## config.mk

```make
export PLATFORM = ihp-sg13g2
export DESIGN_NAME = axi4l_master
export DESIGN_NICKNAME = d
export VERILOG_FILES = /design/src/rtl/axi4l_master_pkg.sv /design/src/rtl/axi4l_master.sv
export SDC_FILE = /design/constraint.sdc
export NUM_CORES = 1
export LEC_CHECK = 0
export BUFFER_PORTS_ARGS = -buffer_cell sg13g2_buf_1
export CAP_MARGIN = 20
export CORE_ASPECT_RATIO = 1.5
export CORE_MARGIN = 24
export CORE_UTILIZATION = 35
export DETAILED_ROUTE_END_ITERATION = 16
export PLACE_DENSITY = 0.68
export SETUP_SLACK_MARGIN = 0.5
export SLEW_MARGIN = 25
export SYNTH_ARGS = -nofsm -noshare
export SYNTH_HDL_FRONTEND = slang
export SYNTH_SLANG_ARGS = --single-unit
```

## constraint.sdc

```tcl
create_clock -name clk -period 3 [get_ports clk]
set_input_delay 0.6 -clock clk [delete_from_list [all_inputs] [get_ports clk]]
set_output_delay 0.6 -clock clk [all_outputs]
set_load 0.05 [all_outputs]
```

## src/rtl/axi4l_master_pkg.sv

```systemverilog
`default_nettype none
// ============================================================================
// Module   : axi4l_master_pkg
// Brief    : Shared AXI4-Lite response codes, FSM encoding and defaults.
// Revision : 1.0 - initial release
// ============================================================================
package axi4l_master_pkg;

    localparam logic [1:0] c_resp_okay   = 2'b00;
    localparam logic [1:0] c_resp_slverr = 2'b10;
    localparam logic [1:0] c_resp_decerr = 2'b11;

    localparam int c_timeout_cyc_default = 1024;

    typedef enum logic [2:0] {
        IDLE  = 3'd0,
        WR_AW = 3'd1,
        WR_B  = 3'd2,
        RD_AR = 3'd3,
        RD_R  = 3'd4,
        RESP  = 3'd5
    } state_t;

endpackage
`default_nettype wire

```

## src/rtl/axi4l_master.sv

```systemverilog
`default_nettype none
// ============================================================================
// Module   : axi4l_master
// Brief    : Single-outstanding request/response port to AXI4-Lite master.
// Revision : 1.0 - initial release
// ============================================================================
module axi4l_master
    import axi4l_master_pkg::*;
#(
    parameter int ADDR_W      = 32,
    parameter int DATA_W      = 32,
    parameter int TIMEOUT_CYC = c_timeout_cyc_default
) (
    input  logic                  clk,
    input  logic                  rst,
    input  logic                  req_valid,
    output logic                  req_ready,
    input  logic                  req_we,
    input  logic [ADDR_W-1:0]     req_addr,
    input  logic [DATA_W-1:0]     req_wdata,
    input  logic [DATA_W/8-1:0]   req_wstrb,
    output logic                  rsp_valid,
    output logic [DATA_W-1:0]     rsp_rdata,
    output logic                  rsp_err,
    output logic [ADDR_W-1:0]     m_axi_awaddr,
    output logic [2:0]            m_axi_awprot,
    output logic                  m_axi_awvalid,
    input  logic                  m_axi_awready,
    output logic [DATA_W-1:0]     m_axi_wdata,
    output logic [DATA_W/8-1:0]   m_axi_wstrb,
    output logic                  m_axi_wvalid,
    input  logic                  m_axi_wready,
    input  logic [1:0]            m_axi_bresp,
    input  logic                  m_axi_bvalid,
    output logic                  m_axi_bready,
    output logic [ADDR_W-1:0]     m_axi_araddr,
    output logic [2:0]            m_axi_arprot,
    output logic                  m_axi_arvalid,
    input  logic                  m_axi_arready,
    input  logic [DATA_W-1:0]     m_axi_rdata,
    input  logic [1:0]            m_axi_rresp,
    input  logic                  m_axi_rvalid,
    output logic                  m_axi_rready
);

    localparam int   CNT_W      = (TIMEOUT_CYC > 1) ? $clog2(TIMEOUT_CYC) : 1;
    localparam int   c_tmo_last = (TIMEOUT_CYC > 0) ? TIMEOUT_CYC - 1 : 0;
    localparam logic c_tmo_en   = (TIMEOUT_CYC > 0);

    state_t                r_state;
    state_t                w_state_next;
    logic [ADDR_W-1:0]     r_addr;
    logic [DATA_W-1:0]     r_wdata;
    logic [DATA_W/8-1:0]   r_wstrb;
    logic                  r_aw_done;
    logic                  r_w_done;
    logic [DATA_W-1:0]     r_rdata;
    logic                  r_err;
    logic [CNT_W-1:0]      r_cnt;
    logic                  w_busy;
    logic                  w_tmo_hit;
    logic                  w_abort;
    logic                  w_aw_hs;
    logic                  w_w_hs;
    logic                  w_b_hs;
    logic                  w_r_hs;

    assign m_axi_awaddr = r_addr;
    assign m_axi_araddr = r_addr;
    assign m_axi_wdata  = r_wdata;
    assign m_axi_wstrb  = r_wstrb;
    assign m_axi_awprot = 3'b000;
    assign m_axi_arprot = 3'b000;
    assign rsp_rdata    = r_rdata;
    assign rsp_err      = r_err;

    // Handshakes derived from state rather than the valid outputs to keep the
    // combinational next-state logic free of feedback.
    assign w_aw_hs = (r_state == WR_AW) && !r_aw_done && m_axi_awready;
    assign w_w_hs  = (r_state == WR_AW) && !r_w_done  && m_axi_wready;
    assign w_b_hs  = (r_state == WR_B)  && m_axi_bvalid;
    assign w_r_hs  = (r_state == RD_R)  && m_axi_rvalid;

    assign w_busy    = (r_state != IDLE) && (r_state != RESP);
    assign w_tmo_hit = c_tmo_en && w_busy && (r_cnt == CNT_W'(c_tmo_last));

    always_ff @(posedge clk) begin
        if (rst) begin
            r_state <= IDLE;
        end else begin
            r_state <= w_state_next;
        end
    end

    always_comb begin
        w_state_next  = r_state;
        w_abort       = 1'b0;
        req_ready     = 1'b0;
        rsp_valid     = 1'b0;
        m_axi_awvalid = 1'b0;
        m_axi_wvalid  = 1'b0;
        m_axi_bready  = 1'b0;
        m_axi_arvalid = 1'b0;
        m_axi_rready  = 1'b0;
        unique case (r_state)
            IDLE: begin
                req_ready = 1'b1;
                if (req_valid) begin
                    w_state_next = req_we ? WR_AW : RD_AR;
                end
            end
            WR_AW: begin
                m_axi_awvalid = !r_aw_done;
                m_axi_wvalid  = !r_w_done;
                if ((r_aw_done || w_aw_hs) && (r_w_done || w_w_hs)) begin
                    w_state_next = WR_B;
                end else if (w_tmo_hit) begin
                    w_state_next = RESP;
                    w_abort      = 1'b1;
                end
            end
            WR_B: begin
                m_axi_bready = 1'b1;
                if (m_axi_bvalid) begin
                    w_state_next = RESP;
                end else if (w_tmo_hit) begin
                    w_state_next = RESP;
                    w_abort      = 1'b1;
                end
            end
            RD_AR: begin
                m_axi_arvalid = 1'b1;
                if (m_axi_arready) begin
                    w_state_next = RD_R;
                end else if (w_tmo_hit) begin
                    w_state_next = RESP;
                    w_abort      = 1'b1;
                end
            end
            RD_R: begin
                m_axi_rready = 1'b1;
                if (m_axi_rvalid || w_tmo_hit) begin
                    w_state_next = RESP;
                    w_abort      = !m_axi_rvalid;
                end
            end
            RESP: begin
                rsp_valid    = 1'b1;
                w_state_next = IDLE;
            end
            default: begin
                w_state_next = IDLE;
            end
        endcase
    end

    always_ff @(posedge clk) begin
        if (rst) begin
            r_addr    <= '0;
            r_wdata   <= '0;
            r_wstrb   <= '0;
            r_aw_done <= 1'b0;
            r_w_done  <= 1'b0;
            r_rdata   <= '0;
            r_err     <= 1'b0;
            r_cnt     <= '0;
        end else begin
            if ((r_state == IDLE) && req_valid) begin
                r_addr    <= req_addr;
                r_wdata   <= req_wdata;
                r_wstrb   <= req_wstrb;
                r_aw_done <= 1'b0;
                r_w_done  <= 1'b0;
            end
            if (w_aw_hs) begin
                r_aw_done <= 1'b1;
            end
            if (w_w_hs) begin
                r_w_done <= 1'b1;
            end
            // Response capture: a completing handshake always beats the timeout.
            if (w_b_hs) begin
                r_rdata <= '0;
                r_err   <= (m_axi_bresp != c_resp_okay);
            end else if (w_r_hs) begin
                r_rdata <= m_axi_rdata;
                r_err   <= (m_axi_rresp != c_resp_okay);
            end else if (w_abort) begin
                r_rdata <= '0;
                r_err   <= 1'b1;
            end
            if (w_state_next != r_state) begin
                r_cnt <= '0;
            end else if (c_tmo_en && w_busy) begin
                r_cnt <= r_cnt + CNT_W'(1);
            end
        end
    end

endmodule
`default_nettype wire

```

==> results.cfg <==
[logic_synthesis]
ys.flop_type = dfrbpq_1
synth_area_per_cell_um2 = 17.2
ys_ff_latch = 116
synth_area_leader_cell = dfrbpq_1
yosysSeqAreaShare = 0.580
syn-cell-area_um2 = 9800
synthTopCellsByArea = dfrbpq_1, nand2_1, a21oi_1
syn_inst = 570
synth_top_area_share = 0.580
yosysUniqueCellTypes = 30
yosysWarnings = 1

[clock_tree]
cts.clk_slew.worst_paths_ns = 0.02
cts_hold_buffers = 0
cts_setup_buffers = 0
cts_tree = done
cts_buffers = 49
root_buffer = buf_8
ctsResizeCount = 0
clock_sinks = 116
cts_max_path_buffers = 3
cts.htree.levels = 5
clk_latency_ns = 0.36

[layout]
final_nets = 1077
utilization = 0.501
drive_above_1_share = 0.0544
fillers = 1628
syn2layout_area_growth_pct = 39.6
diodes = 0

[place]
dp.final_hpwl_um = 20900
gp_congestion = 0.589
port_buffers = 252
pre_cts_ws_ns = 0.893

[timing]
final_hold_viol_count = 0
relSlewSlack = 0.755
fanout_violations = 1
slew_viol_final = 0
fin_ws_ns = 0.984
min_period_ns = 2.02
rsz0062_at_grt = false
final.setup.tns_ns = 0
finalSetupViolCount = 0
skew_ns = 0.00662
tightest_slew_ns = 0.614
period_share = 0.672
fmax_ghz = 0.496

[pwr]
p_leak_uw = 0.919
ir_worst_vdd_uv = 7370
p_per_area_nw_per_um2 = 368

[global_routing]
antenna_found_initial = 0
grt_max_degree = 17
grt_pass1_vias = 4945
grt_usage = 0.0720
grt_pass1_wl_um = 37000
grt_overflow = 0

[run]
maxCapViolations = 0

[routing]
drc = 0
antenna_left = 0
drtIter0Drc = 154
wl_per_cell_um = 25.7
vias = 4760
drt-total-wl_um = 25100
via_per_inst = 4.89
firstDrtPassIters = 4

[status]
violations = max-fanout violations
outcome = finished with violations

[floorplanning]
fp-row-count = 53
io_pins = 259
die_area_um2 = 46700
initial_core_util = 0.359
die_h_um = 253
core_um2 = 27300
tap_cells = 0
die_w_um = 185

[setup_path]
critPathMostFrequentCell = buf_1
path_buf_inv = 2
startpoint = r_state[1]
crit_type = register to primary output
worstPathCellList = buf_1 > nor2b_1 > nor2b_2 > buf_1
worst_path_max_delay_cell = dfrbpq_1
cp_max_fo = 8
cp.arrival_ns = 1.42
regToRegStartpoint = r_state[0]
crit_path_end_kind = primary output
slowest_delay_ns = 0.24
worst_ep_required_time_ns = 2.40
r2r_slack_ns = 1.15
critical-path-top-delay-family = buffers and inverters
crit_path_start_kind = register

[worst_hold_path]
worstHoldStart = m_axi_wdata[2]
hold_path.class = register to register
worst register-to-register path, stage by stage (launching register included):
cell and delay [ns]:
dfrbpq_1 0.24, buf_1 0.19, mux2_1 0.18, or2_1 0.09
o21ai_1 0.08, a221oi_1 0.52, buf_1 0.28, a21o_1 0.15
metal layers:
metal   global-route usage  vias up  routed length [um]
Metal5                   0        -                   0
Metal2               0.192     2090               14100
Metal1                   -     2607                   -
Metal4            0.000849        0                 624
Metal3               0.104       63               10400
flip-flops by register name (all words and copies together) (netlist names):
name	count
r_w_done	1
m_axi_araddr	32
r_state	3
rsp_rdata	32
r_aw_done	1
r_cnt	10
rsp_err	1
m_axi_wstrb	4
m_axi_wdata	32
final cells by class:
cell class	count	area (um^2)	area share
clock inverters	12	65.3	0.00477
inverters	6	32.7	0.00239
repair buffers	299	2170	0.159
multi-input cells	370	3340	0.244
clock buffers	49	1500	0.110
tie cells	122	885	0.0647
flip-flops and latches	116	5680	0.415
logic make-up after synthesis:
group,count (synthesis),synth area share
simple gates,236,0.191
other cells,2,0.00148
compound gates,120,0.128
flops,116,0.580
mux,2,0.00370
buf+inv,82,0.0776
xor+xnor,12,0.0178
cells in the final DEF, fill, tap and decap left out, drive strengths merged, types with 6 or more instances in the layout:
cell type | netlist | final
nor3 | 6 | 6
buf | 76 | 348
a221oi | 6 | 6
tielo | 1 | 6
nor2 | 30 | 30
inv | 6 | 18
xor2 | 7 | 7
a21o | 35 | 35
a21oi | 71 | 71
tiehi | 1 | 116
and2 | 37 | 37
dfrbpq | 116 | 116
nand2 | 144 | 144
stage by stage:
step | std cells | total power, uW | cell area (um^2) | hold WS, ns
detailed placement | 913 | 2840 | 12100 | 0.289
finish | 974 | 5040 | 13700 | 0.294
CTS | 974 | 5080 | 13700 | 0.295
floorplan | 690 | 2700 | 10700 | 0.308
global route | 974 | 5220 | 13700 | 0.308
global placement | 913 | 2840 | 12100 | 0.284
power breakdown:
part | total [uW] | switching [uW] | internal, uW
combinational | 566 | 430 | 136
clock | 2220 | 628 | 1590
sequential | 2260 | 36.0 | 2220
total | 5040 | 1090 | 3940
cells in the mapped netlist (2+ instances only):
cell and count:
a21o_1 35, a21oi_1 71, a221oi_1 6, a22oi_1 5, and2_1 37, and3_1 2
buf_1 57, buf_2 8, buf_4 2, buf_8 9, dfrbpq_1 116, inv_1 6
mux2_1 2, nand2_1 144, nand3_1 3, nand4_1 5, nor2_1 29, nor2b_1 3
nor3_1 6, o21ai_1 3, or2_1 2, xnor2_1 5, xor2_1 7
path summary, 6_finish.rpt:
kind,to,cells after the start
hold reg to reg,m_axi_wdata[2],2
setup reg to reg,rsp_rdata[24],7
setup / recovery,m_axi_bready,4
hold / removal,m_axi_wdata[2],2
No activity file was read; power rests on OpenSTA's default activity.
